[config.mk]
export PLATFORM = ihp-sg13g2
export DESIGN_NAME = mem_bist_sequencer
export DESIGN_NICKNAME = d
export VERILOG_FILES = /design/src/rtl/mem_bist_pkg.sv /design/src/rtl/mem_bist_cmp_pipe.sv /design/src/rtl/register.sv /design/src/rtl/mem_bist_sequencer.sv
export SDC_FILE = /design/constraint.sdc
export NUM_CORES = 1
export LEC_CHECK = 0
export ABC_AREA = 0
export ABC_CLOCK_PERIOD_IN_PS = 1000
export BUFFER_PORTS_ARGS = -buffer_cell sg13g2_buf_2
export CORE_MARGIN = 25
export CORE_UTILIZATION = 50
export DETAILED_ROUTE_END_ITERATION = 7
export HOLD_SLACK_MARGIN = 0.12
export PLACE_DENSITY_LB_ADDON = 0.2
export SYNTH_ARGS = -nofsm -noshare
export SYNTH_HDL_FRONTEND = slang
export SYNTH_SLANG_ARGS = --single-unit
[constraint.sdc]
create_clock -name clk -period 1 [get_ports clk]
set_input_delay 0.05 -clock clk [delete_from_list [all_inputs] [get_ports clk]]
set_output_delay 0.05 -clock clk [all_outputs]
set_load 0.01 [all_outputs]
[src/rtl/mem_bist_pkg.sv]
// Shared types and the data-pattern generator for the memory BIST sequencer.
package mem_bist_pkg;

  typedef enum logic [2:0] {
    StIdle,
    StWrite,
    StRead,
    StDrain,
    StDone
  } state_e;

  localparam logic [1:0] PatAddr    = 2'd0;
  localparam logic [1:0] PatInvAddr = 2'd1;
  localparam logic [1:0] PatChecker = 2'd2;
  localparam logic [1:0] PatOnes    = 2'd3;

  // Patterns are built at this width; callers truncate to their data width.
  localparam int unsigned PatMaxW = 64;

  function automatic logic [PatMaxW-1:0] pat(input logic [PatMaxW-1:0] addr,
                                             input logic [1:0]         sel);
    logic [PatMaxW-1:0] r;
    case (sel)
      PatAddr:    r = addr;
      PatInvAddr: r = ~addr;
      PatChecker: r = addr[0] ? {(PatMaxW/2){2'b10}} : {(PatMaxW/2){2'b01}};
      default:    r = '1;
    endcase
    return r;
  endfunction

endpackage

[src/rtl/mem_bist_cmp_pipe.sv]
// Delays {valid, addr, expected} by the memory read latency and flags read-data mismatches.
module mem_bist_cmp_pipe #(
  parameter int unsigned N      = 8,
  parameter int unsigned A      = 8,
  parameter int unsigned RD_LAT = 1
) (
  input  logic         clk,
  input  logic         rst,
  input  logic         in_valid,
  input  logic [A-1:0] in_addr,
  input  logic [N-1:0] in_exp,
  input  logic [N-1:0] mem_read,
  output logic         mismatch,
  output logic [A-1:0] mis_addr
);

  localparam int unsigned W = 1 + A + N;

  logic [W-1:0] stage [RD_LAT+1];
  logic         tail_valid;
  logic [N-1:0] tail_exp;

  assign stage[0] = {in_valid, in_addr, in_exp};

  // With RD_LAT=0 no stages are built and the compare is purely combinational.
  for (genvar i = 0; i < RD_LAT; i++) begin : g_stage
    register #(
      .W(W)
    ) u_reg (
      .clk(clk),
      .rst(rst),
      .d  (stage[i]),
      .q  (stage[i+1])
    );
  end

  assign {tail_valid, mis_addr, tail_exp} = stage[RD_LAT];
  assign mismatch = tail_valid && (mem_read != tail_exp);

endmodule

[src/rtl/register.sv]
// Plain D register with asynchronous active-low clear.
module register #(
  parameter int unsigned W = 1
) (
  input  logic         clk,
  input  logic         rst,
  input  logic [W-1:0] d,
  output logic [W-1:0] q
);

  always_ff @(posedge clk or negedge rst) begin
    if (!rst) begin
      q <= '0;
    end else begin
      q <= d;
    end
  end

endmodule

[src/rtl/mem_bist_sequencer.sv]
// Memory BIST sequencer: pattern fill, read-back compare, and pass/fail reporting.
module mem_bist_sequencer
  import mem_bist_pkg::*;
#(
  parameter int unsigned N      = 8,
  parameter int unsigned A      = 8,
  parameter int unsigned RD_LAT = 1
) (
  input  logic         clk,
  input  logic         rst,
  input  logic         start,
  input  logic [1:0]   pattern_sel,
  output logic         mem_we,
  output logic [A-1:0] mem_addr,
  output logic [N-1:0] mem_write,
  input  logic [N-1:0] mem_read,
  output logic         busy,
  output logic         done,
  output logic         pass,
  output logic [A:0]   err_count,
  output logic [A-1:0] first_err_addr
);

  localparam logic [A-1:0] LastAddr  = {A{1'b1}};
  localparam logic [A:0]   ErrMax    = {1'b1, {A{1'b0}}};
  localparam logic [1:0]   DrainLast = (RD_LAT == 0) ? 2'd0 : 2'(RD_LAT - 1);

  state_e       state_q, state_d;
  logic [A-1:0] addr_q, addr_d;
  logic [1:0]   sel_q, sel_d;
  logic [A:0]   err_q, err_d;
  logic [A-1:0] first_q, first_d;
  logic         pass_q, pass_d;
  logic [1:0]   drain_q, drain_d;

  logic [N-1:0] exp_data;
  logic         rd_valid;
  logic         mismatch;
  logic [A-1:0] mis_addr;

  assign exp_data = N'(pat(PatMaxW'(addr_q), sel_q));
  assign rd_valid = (state_q == StRead);

  mem_bist_cmp_pipe #(
    .N     (N),
    .A     (A),
    .RD_LAT(RD_LAT)
  ) u_cmp (
    .clk     (clk),
    .rst     (rst),
    .in_valid(rd_valid),
    .in_addr (addr_q),
    .in_exp  (exp_data),
    .mem_read(mem_read),
    .mismatch(mismatch),
    .mis_addr(mis_addr)
  );

  always_comb begin
    state_d   = state_q;
    addr_d    = addr_q;
    sel_d     = sel_q;
    err_d     = err_q;
    first_d   = first_q;
    pass_d    = pass_q;
    drain_d   = drain_q;
    mem_we    = 1'b0;
    mem_write = '0;
    busy      = 1'b0;
    done      = 1'b0;
    pass      = pass_q;

    // Saturate at DEPTH, which is also the largest possible count.
    if (mismatch && (err_q != ErrMax)) begin
      err_d = err_q + 1'b1;
      if (err_q == '0) begin
        first_d = mis_addr;
      end
    end

    case (state_q)
      StIdle: begin
        if (start) begin
          state_d = StWrite;
          sel_d   = pattern_sel;
          addr_d  = '0;
          err_d   = '0;
          first_d = '0;
          pass_d  = 1'b0;
        end
      end
      StWrite: begin
        busy      = 1'b1;
        mem_we    = 1'b1;
        mem_write = exp_data;
        addr_d    = addr_q + 1'b1;
        if (addr_q == LastAddr) begin
          addr_d  = '0;
          state_d = StRead;
        end
      end
      StRead: begin
        busy   = 1'b1;
        addr_d = addr_q + 1'b1;
        if (addr_q == LastAddr) begin
          addr_d  = '0;
          drain_d = '0;
          state_d = (RD_LAT == 0) ? StDone : StDrain;
        end
      end
      StDrain: begin
        busy    = 1'b1;
        drain_d = drain_q + 1'b1;
        if (drain_q == DrainLast) begin
          state_d = StDone;
        end
      end
      StDone: begin
        done    = 1'b1;
        pass    = (err_q == '0);
        pass_d  = pass;
        state_d = StIdle;
      end
      default: state_d = StIdle;
    endcase
  end

  always_ff @(posedge clk or negedge rst) begin
    if (!rst) begin
      state_q <= StIdle;
      addr_q  <= '0;
      sel_q   <= '0;
      err_q   <= '0;
      first_q <= '0;
      pass_q  <= 1'b0;
      drain_q <= '0;
    end else begin
      state_q <= state_d;
      addr_q  <= addr_d;
      sel_q   <= sel_d;
      err_q   <= err_d;
      first_q <= first_d;
      pass_q  <= pass_d;
      drain_q <= drain_d;
    end
  end

  assign mem_addr       = addr_q;
  assign err_count      = err_q;
  assign first_err_addr = first_q;

endmodule
==> summary.txt, run 1 <==
Place
  – RePlAce Congestion: ~0.5
  – Post-DP HPWL: around 7.9 mm
  – DP Worst Slack: -0.0559 ns
  – Port bufs: 49

Timing
  – Fmax achieved: between 800 and 900 MHz
  – Fin. max-slew vios: 0
  – Clock skew: approximately 0.0092 ns
  – Final-report setup violation count: 26
  – Worst Hold Slack: 0.237 ns
  – Worst slew margin: 90.6%
  – Period minus WS final: 1.16 ns
  – Final setup margin: -0.165 ns
  – RSZ-0062 raised after global routing: yes
  – Slew @ Worst Pin: roughly 0.23 ns
  – Period utilisation layout: 116%
  – Max-fanout violation count: 0
  – Final Hold Viols: 0

Power
  – Static Leak: between 200 and 250 nW
  – Max rail drop VDD: roughly 10000 uV
  – P per Cell Area: 1210 nW/um2

Global routing
  – Total grt overflow: 0
  – Pin count of the biggest net entering global routing: 9
  – Gr usage total: 7.34%
  – Vias in the first global route: between 2000 and 3000
  – Initial antenna violation count: 0
  – First-pass GRT wire length: ~18 mm

Clock network
  – Clk buf depth: 2
  – H-tree depth: 3
  – Clock Pin Slew Worst Setup and Hold Paths: about 0.050 ns
  – Clock sink total: 50
  – CTS Root Cell: buf_4
  – Worst-skew pair later-pin latency: between 0.2 and 0.25 ns
  – TritonCTS clock tree: built
  – TritonCTS buffer count: 9

Setup path
  – CP startpoint kind: flop
  – Reg2reg start: err_count[3]
  – CP required: ~0.95 ns
  – Crit Reg-Reg Endpoint: first_err_addr[0]
  – Crit path DAT: around 1.1 ns
  – FF-to-FF setup slack: -0.12 ns
  – Crit end category: output pin
  – Crit-path max FO: 2
  – Crit path kind: reg -> out
  – R2R depth: 6

Status
  – Status: finished, violations left
  – Failing checks: negative setup slack

Yosys
  – Post-synth top cells: 50 x dfrbpq_1, 36 x and2_1, 23 x nor2_1, 22 x a21oi_1, 20 x mux2_1
  – Synth top area cells: dfrbpq_1 50%, mux2_1 7.4%, and2_1 6.7%
  – Area leader, netlist: dfrbpq_1
  – Yosys cell types: 27
  – Post-synth top area share: between 50 and 60%
  – Commonest register cell after synthesis: dfrbpq_1
  – Simple-gate area share of the yosys netlist: a little under a quarter
  – XOR/XNOR share of the synthesized area: approximately 3.0%
  – Synth Area per Inst: roughly 17 um2
  – Mux cell area share after synthesis: approximately 7.4%
  – Largest family of logic cells by synthesized area: simple AND/OR/NAND/NOR gates
  – Top-count cell post-synth: dfrbpq_1
  – Yosys warning total: 1
  – Compound-gate portion of the synthesized area: 11.5%
  – Cell count after synthesis: 292
  – Post-Syn Nets: approximately 300
  – #FFs+latches synth: 50
  – Synthesized area: 4890 um2
  – Sequential cell area fraction in the yosys report: approximately 50%

Floorplan
  – Tapcells: 0
  – Core area: 9300 um2
  – Die height: approximately 150 um
  – Die ar.: roughly 22000 um2
  – Die Span X: about 150 um
  – Cell Rows: 25
  – Initial core utilization: around 53%
  – Ports: 50

Layout
  – Footprint of the multi-input gates: around 2300 um2
  – Share of cells above drive strength 1: between 30% and 40%
  – Antenna cells: 0
  – Register area: ~2500 um2
  – P&R area growth vs syn: 34.3%
  – Filler Cell Count: 411
  – Nets@finish: ~450

Route
  – Post-route ant nets: 0
  – Detailed-route via count: between 2000 and 3000
  – DRC: 0
  – Wire per inst: between 20 and 30 um
  – DR iter-0 viols: between 150 and 200
  – Wl on Metal2: ~6.5 mm
  – Drt total wl: about 12 mm
  – Metal4 WL: approximately 700 um
  – Avg Vias per Cell: a little over 6
  – Metal3 wire length: approximately 4.4 mm
  – Drt first pass iters: 6

Flow run
  – Max cap viols: 0

Hold path
  – Worst hold path cell count: 4
  – Hold_sp: start
  – HP Class: in -> reg
  – Hold Path End: pass_q
-- per-stage QoR --
step | total power [mW] | TNS, ns | util [%] | instances | cell area, um2
floorplan | 5.28 | -0.855 | - | 292 | 4940
global placement | 6.28 | -0.0760 | 62.5 | 395 | 5810
detailed placement | 6.34 | -0.353 | 62.5 | 395 | 5810
CTS | 7.75 | -1.10 | 69.7 | 451 | 6480
global route | 8.49 | -4.49 | 70.6 | 443 | 6570
finish | 7.96 | -2.10 | 70.6 | 443 | 6570
-- repair_timing --
| item | in CTS | in global routing |
|---|---|---|
| setup buffers | 37 | 13 |
| pin swaps | 27 | 28 |
| endpoints found under the setup margin | 30 | 42 |
| gates resized for setup | 42 | 31 |
| hold buffers | 3 | 0 |
| endpoints found under the hold margin | 4 | 0 |
| gates cloned | 0 | 0 |
-- where the power goes --
group	internal [mW]	total (mW)	switching (mW)
Combinational	1.69	3.31	1.62
Clock	0.361	0.823	0.462
Sequential	3.57	3.83	0.253
-- critical path: stages (launching register included) --
cell and delay, ns:
dfrbpq_2 0.21, nor4_2 0.18, buf_2 0.13, nand3_1 0.12, nor2_2 0.08, a21o_1 0.08
buf_2 0.08
-- worst max-delay path by stage --
stage / startpoint / to / slack, ns
2_1_floorplan: u_cmp.g_stage[0].u_reg.q[7] / first_err_addr[0] / -0.11
3_3_place_gp: u_cmp.g_stage[0].u_reg.q[7] / err_count[2] / -0.02
3_5_place_dp: u_cmp.g_stage[0].u_reg.q[7] / err_count[3] / -0.06
4_1_cts: err_count[5] / pass / -0.17
5_1_grt: err_count[2] / pass / -0.31
6_report: err_count[3] / pass / -0.16
-- kinds of logic after synthesis --
group,Yosys count
AOI/OAI and AO/OA,56
xor gates and xnor gates,10
buffers and inverters,30
DFF,50
muxes,20
and+or+nand+nor,126
-- state kept, by name, summed over array words and instances, names as in the netlist --
signal	cells
u_cmp.g_stage.u_reg.q	17
err_count	9
first_err_addr	8
mem_addr	8
state_q	3
drain_q	2
sel_q	2
pass_q	1
-- cells in the final DEF (no fill, tap or decap), types with 7 or more instances in the layout --
| cell | count |
|---|---|
| nor2_1 | 19 |
| mux2_1 | 20 |
| dfrbpq_2 | 12 |
| a21oi_1 | 13 |
| nand4_1 | 10 |
| nand3_1 | 14 |
| inv_1 | 17 |
| buf_1 | 61 |
| nand2b_1 | 7 |
| a22oi_1 | 8 |
| nor3_1 | 7 |
| dfrbpq_1 | 38 |
| xor2_1 | 9 |
| a21oi_2 | 10 |
| and2_1 | 36 |
| buf_2 | 75 |
| buf_4 | 13 |
| buf_8 | 10 |
| o21ai_1 | 17 |
-- final cells by class --
type,count,share of cell area (%)
inverter,12,1.08
sequential,50,37.6
timing repair buffer,153,22.9
clock buffer,10,2.10
clock inverter,6,0.497
multi-input combinational,212,35.8
-- per-layer routing --
layer,part of all wire [%],global-route usage [%]
Metal2,56,20.4
Metal3,38,10.1
Metal4,6.1,0.168
Metal5,0.061,0
No activity file was read; power rests on OpenSTA's default activity.
==> run 2: changes to the inputs <==
Settings changed: SYNTH_HIERARCHICAL from default to 1.
==> run 2 against run 1 <==
Largest cell class unchanged. Clock-buffer cell count is 1 lower. Clock skew shrank 0.0051 ns. The run still ends with negative setup slack unresolved. Die area down 5.6%.
==> summary.txt, run 2 <==
Floorplan
  – Ports: 50 (unchanged)
  – Cell Rows: 24 (-4.0%)
  – Tapcells: 0 (unchanged)
  – Die height: 145 um (-2.8%)
  – Die ar.: 20900 um2 (-5.6%)
  – Initial core utilization: 52.5% (-0.077 points)
  – Die Span X: 145 um (-2.8%)
  – Core area: 8530 um2 (-8.2%)

Yosys
  – Yosys warning total: 5 (+4)
  – Commonest register cell after synthesis: dfrbpq_1
  – Yosys cell types: 33 (+22%)
  – Top-count cell post-synth: dfrbpq_1
  – Sequential cell area fraction in the yosys report: 54.7% (+4.6 points)
  – Synth Area per Inst: 18.3 um2 (+9.2%)
  – Synth top area cells: dfrbpq_1 55%, xor2_1 5.2%, o21ai_1 4.0%
  – Area leader, netlist: dfrbpq_1
  – Cell count after synthesis: 245 (-16%)
  – Post-synth top area share: 54.7% (+4.6 points)
  – Synthesized area: 4480 um2 (-8.3%)
  – #FFs+latches synth: 50 (unchanged)
  – Post-synth top cells: 50 x dfrbpq_1, 20 x nor2_1, 20 x o21ai_1, 18 x nand2_1, 18 x nand3_1
  – Post-Syn Nets: 258 (-15%)

Flow run
  – Max cap viols: 0 (unchanged)

Status
  – Failing checks: negative setup slack
  – Status: finished, violations left

Power
  – Max rail drop VDD: 6090 uV (-41%)
  – P per Cell Area: 596 nW/um2 (-51%)
  – Static Leak: 203 nW (-9.2%)

Setup path
  – CP required: 1.11 ns (+0.16 ns)
  – Crit-path max FO: 6 (+4)
  – Crit path DAT: 1.28 ns (+0.17 ns)
  – R2R depth: 7 (+1)
  – Reg2reg start: u_cmp/g_stage[0].u_reg/q[1]
  – CP startpoint kind: flop
  – Critical path's largest stage delay: 0.24 ns (+0.03 ns)
  – Crit path kind: reg -> reg
  – Crit end category: flop
  – Slowest cell on the critical path: and4_2
  – CP most frequent cell: xor2_1
  – Crit Reg-Reg Endpoint: err_count[8]
  – Crit path cell chain: xor2_1 > nor4_2 > a21oi_2 > and4_2 > nand4_1 > xor2_1 > nor2_1
  – FF-to-FF setup slack: -0.17 ns (-0.05 ns)
  – Worst Path Buf+Inv: 0 (-2)
  – Cell family with most CP delay: simple AND/OR/NAND/NOR gates

Hold path
  – Hold_sp: start
  – Hold Path End: pass_q
  – HP Class: in -> reg
  – Worst hold path cell count: 3 (-1)

Route
  – Drt total wl: 9.45 mm (-18%)
  – Drt first pass iters: 4 (-2)
  – Wire per inst: 24.0 um (-7.8%)
  – Wl on Metal2: 5.66 mm (-12%)
  – Avg Vias per Cell: 5.70 (-6.1%)
  – DR iter-0 viols: 121 (-27%)
  – Metal4 WL: 230 um (-67%)
  – Metal3 wire length: 3.56 mm (-18%)
  – DRC: 0 (unchanged)
  – Detailed-route via count: 2245 (-17%)
  – Post-route ant nets: 0 (unchanged)
  – Uppermost layer routed: Metal4

Layout
  – Commonest non-fill, non-tap cell in the layout: buf_2
  – Antenna cells: 0 (unchanged)
  – Number of flip-flops in the largest register: 17 (unchanged)
  – Nets@finish: 403 (-11%)
  – Fin cells: 394 (-11%)
  – Commonest non-fill, non-tap cells in the layout: 72 x buf_2, 66 x buf_1, 43 x dfrbpq_1
  – Filler Cell Count: 415 (+0.97%)
  – P&R area growth vs syn: 30.9%
  – Most flops, register: u_cmp/g_stage.u_reg/q
  – Share of cells above drive strength 1: 29.9% (-0.75 points)
  – Final core occ: 68.8% (-1.9 points)

Clock network
  – Clock Pin Slew Worst Setup and Hold Paths: 0.05 ns (about the same)
  – Worst-skew pair later-pin latency: 0.23 ns (about the same)
  – TritonCTS clock tree: built
  – Clock sink total: 50 (unchanged)
  – CTS Root Cell: buf_4
  – Clk buf depth: 2 (unchanged)
  – H-tree depth: 3 (unchanged)
  – TritonCTS buffer count: 9 (unchanged)

Global routing
  – Initial antenna violation count: 0 (unchanged)
  – Pin count of the biggest net entering global routing: 9 (unchanged)
  – Vias in the first global route: 2235 (-16%)
  – Total grt overflow: 0 (unchanged)
  – Gr usage total: 6.16% (-1.2 points)
  – First-pass GRT wire length: 14.7 mm (-18%)

Timing
  – Final Hold Viols: 0 (unchanged)
  – RSZ-0062 raised after global routing: yes
  – Final-report setup violation count: 24 (-7.7%)
  – Worst Hold Slack: 0.147 ns (-0.0898 ns)
  – Period utilisation layout: 117% (+1.0 points)
  – Clock skew: 0.00413 ns (-0.00509 ns)
  – Max-fanout violation count: 0 (unchanged)
  – Fmax achieved: 851 MHz (-0.86%)
  – Worst slew margin: 92.0% (+1.4 points)
  – Fin. max-slew vios: 0 (unchanged)
  – Slew @ Worst Pin: 0.200 ns (-0.0346 ns)
  – Period minus WS final: 1.17 ns (+0.0101 ns)
  – Final setup margin: -0.175 ns (-0.0101 ns)

Place
  – Placed Cells incl. Taps: 344 (-13%)
  – Port bufs: 49 (unchanged)
  – Post-DP HPWL: 6.96 mm (-12%)
  – RePlAce Congestion: 0.461 (-9.2%)
[run 2: layout make-up]
cell class | instances | area [um2] | share of cell area [%]
flip-flops and latches | 50 | 2460 | 42.0
inverters | 10 | 61.7 | 1.05
clock inverters | 6 | 32.7 | 0.557
repair buffers | 147 | 1300 | 22.1
clock buffers | 9 | 131 | 2.23
multi-input cells | 172 | 1890 | 32.1
[run 2: repair_timing]
action                     CTS  global route
pin swaps                   38            27
hold endpoints to repair     4             0
setup buffers               25            11
gates resized for setup     27            18
setup endpoints to repair   29            39
hold buffers                 3             0
[run 2: power breakdown]
group | internal (mW) | switching [mW]
sequential | 2.63 | 0.00145
clock | 0.350 | 0.421
combinational | 0.0410 | 0.0495
[run 2: stage by stage]
step           total power, mW  worst slack (ns)  instance area [um2]  setup TNS, ns
2_1_floorplan             2.69           -0.0672                 4490         -0.330
6_report                  3.50            -0.175                 5870          -1.58
4_1_cts                   3.53            -0.157                 5750          -1.44
3_5_place_dp              2.75            -0.252                 5250          -2.12
5_1_grt                   3.61            -0.222                 5870          -3.77
3_3_place_gp              2.75            -0.173                 5250          -1.92
[run 2: cells by family after synthesis]
family / synth area share, %
XOR/XNOR: 7.13
multiplexers: 1.26
buffers and inverters: 5.38
AND/OR/NAND/NOR: 21.8
AO/OA/AOI/OAI: 9.79
flip-flops: 54.7
[run 2: worst max-delay path by stage]
stage | from | endpoint | cells past startpoint
after floorplan | u_cmp/g_stage[0].u_reg/q[7] | err_count[8] | 8
after global placement | u_cmp/g_stage[0].u_reg/q[0] | err_count[8] | 8
after detailed placement | u_cmp/g_stage[0].u_reg/q[1] | err_count[8] | 8
after CTS | u_cmp/g_stage[0].u_reg/q[6] | err_count[8] | 7
after global routing | u_cmp/g_stage[0].u_reg/q[0] | err_count[8] | 7
final | u_cmp/g_stage[0].u_reg/q[1] | err_count[8] | 7
[run 2: metal layers]
layer	vias to the layer above	global-route usage, %
Metal3	56	8.50
Metal1	1184	-
Metal2	1005	17.1
Metal5	-	0
Metal4	0	0
[run 2: tightest hold or removal path: stages]
cell     delay, ns
buf_2         0.10
o21ai_1       0.08
a21o_1        0.12
==> run 3: changes to the inputs <==
Settings changed: ABC_CLOCK_PERIOD_IN_PS 1000 to 1500.
Clock period 1 ns to 1.5 ns, I/O delays scaled along.
==> run 3 against run 2 <==
The flow now finishes without violations. Hold slack gained 0.036 ns. Sequential share of layout area increased by 5.7 points. Clock skew rose by 0.0033 ns. Via count fell by 15%. Largest power group unchanged. First-iteration DRC count down 12%.
==> summary.txt, run 3 (synthesized netlist as in run 2, its figures left out) <==
Hold path
  – HP Class: in -> reg
  – Hold_sp: start
  – Hold Path End: pass_q
  – Worst hold path cell count: 3 (unchanged)

Setup path
  – Crit-path max FO: 8 (+2)
  – Crit path kind: reg -> out
  – R2R depth: 8 (+1)
  – CP required: 1.42 ns (+0.31 ns)
  – Crit Reg-Reg Endpoint: first_err_addr[0]
  – Crit path cell chain: nor2b_2 > nand2_1 > inv_1 > and2_1 > buf_2
  – Reg2reg start: u_cmp/g_stage[0].u_reg/q[6]
  – Crit end category: output pin
  – CP startpoint kind: flop
  – Crit path DAT: 1.23 ns (-0.05 ns)
  – Slowest cell on the critical path: dfrbpq_1
  – Critical path's largest stage delay: 0.26 ns (+0.02 ns)
  – FF-to-FF setup slack: 0.20 ns (+0.37 ns)

Timing
  – Max-fanout violation count: 0 (unchanged)
  – Worst Hold Slack: 0.183 ns (+0.0362 ns)
  – Final-report setup violation count: 0 (-100%)
  – Setup TNS Final: 0 ns (+1.58 ns)
  – RSZ-0062 raised after global routing: no
  – Slew @ Worst Pin: 0.222 ns (+0.0220 ns)
  – Period utilisation layout: 87.2%
  – Final Hold Viols: 0 (unchanged)
  – Period minus WS final: between 1 and 1.5 ns
  – Final setup margin: 0.193 ns (+0.367 ns)
  – Fin. max-slew vios: 0 (unchanged)
  – Clock skew: 0.00740 ns (+0.00327 ns)
  – Fmax achieved: approximately 760 MHz
  – Worst slew margin: 91.1% (-0.88 points)

Layout
  – Post-route cell area: 5140 um2 (-12%)
  – P&R area growth vs syn: 14.8%
  – Filler Cell Count: 459 (+11%)
  – Share of cells above drive strength 1: 20.4% (-9.6 points)
  – Most flops, register: u_cmp/g_stage.u_reg/q
  – Final core occ: 60.3% (-8.5 points)
  – Antenna cells: 0 (unchanged)
  – Commonest non-fill, non-tap cells in the layout: 50 x dfrbpq_1, 50 x buf_2, 24 x buf_1
  – Nets@finish: 333 (-17%)
  – Number of flip-flops in the largest register: 17 (unchanged)
  – Fin cells: 324 (-18%)

Global routing
  – First-pass GRT wire length: 12.7 mm (-14%)
  – Total grt overflow: 0 (unchanged)
  – Vias in the first global route: 1943 (-13%)
  – Gr usage total: 5.29% (-0.87 points)
  – Initial antenna violation count: 0 (unchanged)
  – Pin count of the biggest net entering global routing: 9 (unchanged)

Place
  – Post-DP HPWL: 6.27 mm (-9.9%)
  – DP Worst Slack: 0.152 ns (+0.404 ns)
  – Port bufs: 49 (unchanged)
  – RePlAce Congestion: 0.481 (+4.4%)
  – Area post-placement: 4920 um2 (-6.2%)
  – Placed Cells incl. Taps: 306 (-11%)

Floorplan
  – Cell Rows: 24 (unchanged)
  – Die height: 145 um (unchanged)
  – Tapcells: 0 (unchanged)
  – Core area: 8530 um2 (unchanged)
  – Initial core utilization: 52.5% (unchanged)
  – Die Span X: 145 um (unchanged)
  – Die ar.: 20900 um2 (unchanged)
  – Ports: 50 (unchanged)

Status
  – Status: complete, no violations

Route
  – Avg Vias per Cell: 5.92 (+3.9%)
  – Post-route ant nets: 0 (unchanged)
  – Drt first pass iters: 4 (unchanged)
  – Drt total wl: 7.97 mm (-16%)
  – Detailed-route via count: 1918 (-15%)
  – DRC: 0 (unchanged)
  – Wire per inst: 24.6 um (+2.6%)
  – DR iter-0 viols: 107 (-12%)

Power
  – Static Leak: 236 nW (+16%)
  – Max rail drop VDD: 3120 uV (-49%)
  – P per Cell Area: 452 nW/um2 (-24%)
  – PnR Total Power: 2.32 mW (-34%)

Clock network
  – TritonCTS clock tree: built
  – CTS Root Cell: buf_4
  – # Post-CTS Setup Buffers: 0 (-100%)
  – Clock Pin Slew Worst Setup and Hold Paths: 0.04 ns (about the same)
  – TritonCTS buffer count: 9 (unchanged)
  – Worst-skew pair later-pin latency: 0.23 ns (about the same)
  – H-tree depth: 3 (unchanged)
  – Clk buf depth: 2 (unchanged)
  – Clock sink total: 50 (unchanged)

Flow run
  – Max cap viols: 0 (unchanged)
[run 3: cell type report]
cell class | count | area (um2) | area share (%)
inverter | 10 | 54.4 | 1.06
clock buffer | 9 | 131 | 2.54
clock inverter | 6 | 32.7 | 0.635
timing repair buffer | 77 | 677 | 13.2
sequential | 50 | 2450 | 47.6
multi-input combinational | 172 | 1800 | 35.0
[run 3: critical path, delay by kind of cell, from the launching register on]
kind / cells / cell delay [ns]
DFF: 1 / 0.26
and+or+nand+nor: 3 / 0.48
buffers and inverters: 2 / 0.27
[run 3: report_power, final]
group / internal, mW / switching [mW]
sequential: 1.75 / 0.00262
clock: 0.233 / 0.281
combinational: 0.0235 / 0.0284
total: 2.01 / 0.312
[run 3: what timing repair did]
action                                  CTS  global route
endpoints found under the setup margin    0            12
endpoints found under the hold margin     4             0
hold buffers                              3             0
resized for setup                         0             2
[run 3: per-layer routing]
metal   GRT usage [%]  part of all wire [%]  up-vias  wire, um
Metal1              -                     -     1047         -
Metal2           14.0                    56      845      4500
Metal3           7.84                    42       26      3380
Metal4              0                   1.1        0        90
Metal5              0                     0        -         0
[run 3: worst max path at each step]
stage	to	cells after the start	from	slack, ns
after CTS	mem_write[1]	5	state_q[0]	0.1
after detailed placement	err_count[8]	7	u_cmp/g_stage[0].u_reg/q[4]	0.15
final	mem_write[1]	5	state_q[0]	0.19
after floorplan	err_count[8]	8	u_cmp/g_stage[0].u_reg/q[1]	0.35
after global routing	first_err_addr[0]	8	u_cmp/g_stage[0].u_reg/q[6]	0.01
after global placement	err_count[8]	7	u_cmp/g_stage[0].u_reg/q[3]	0.21
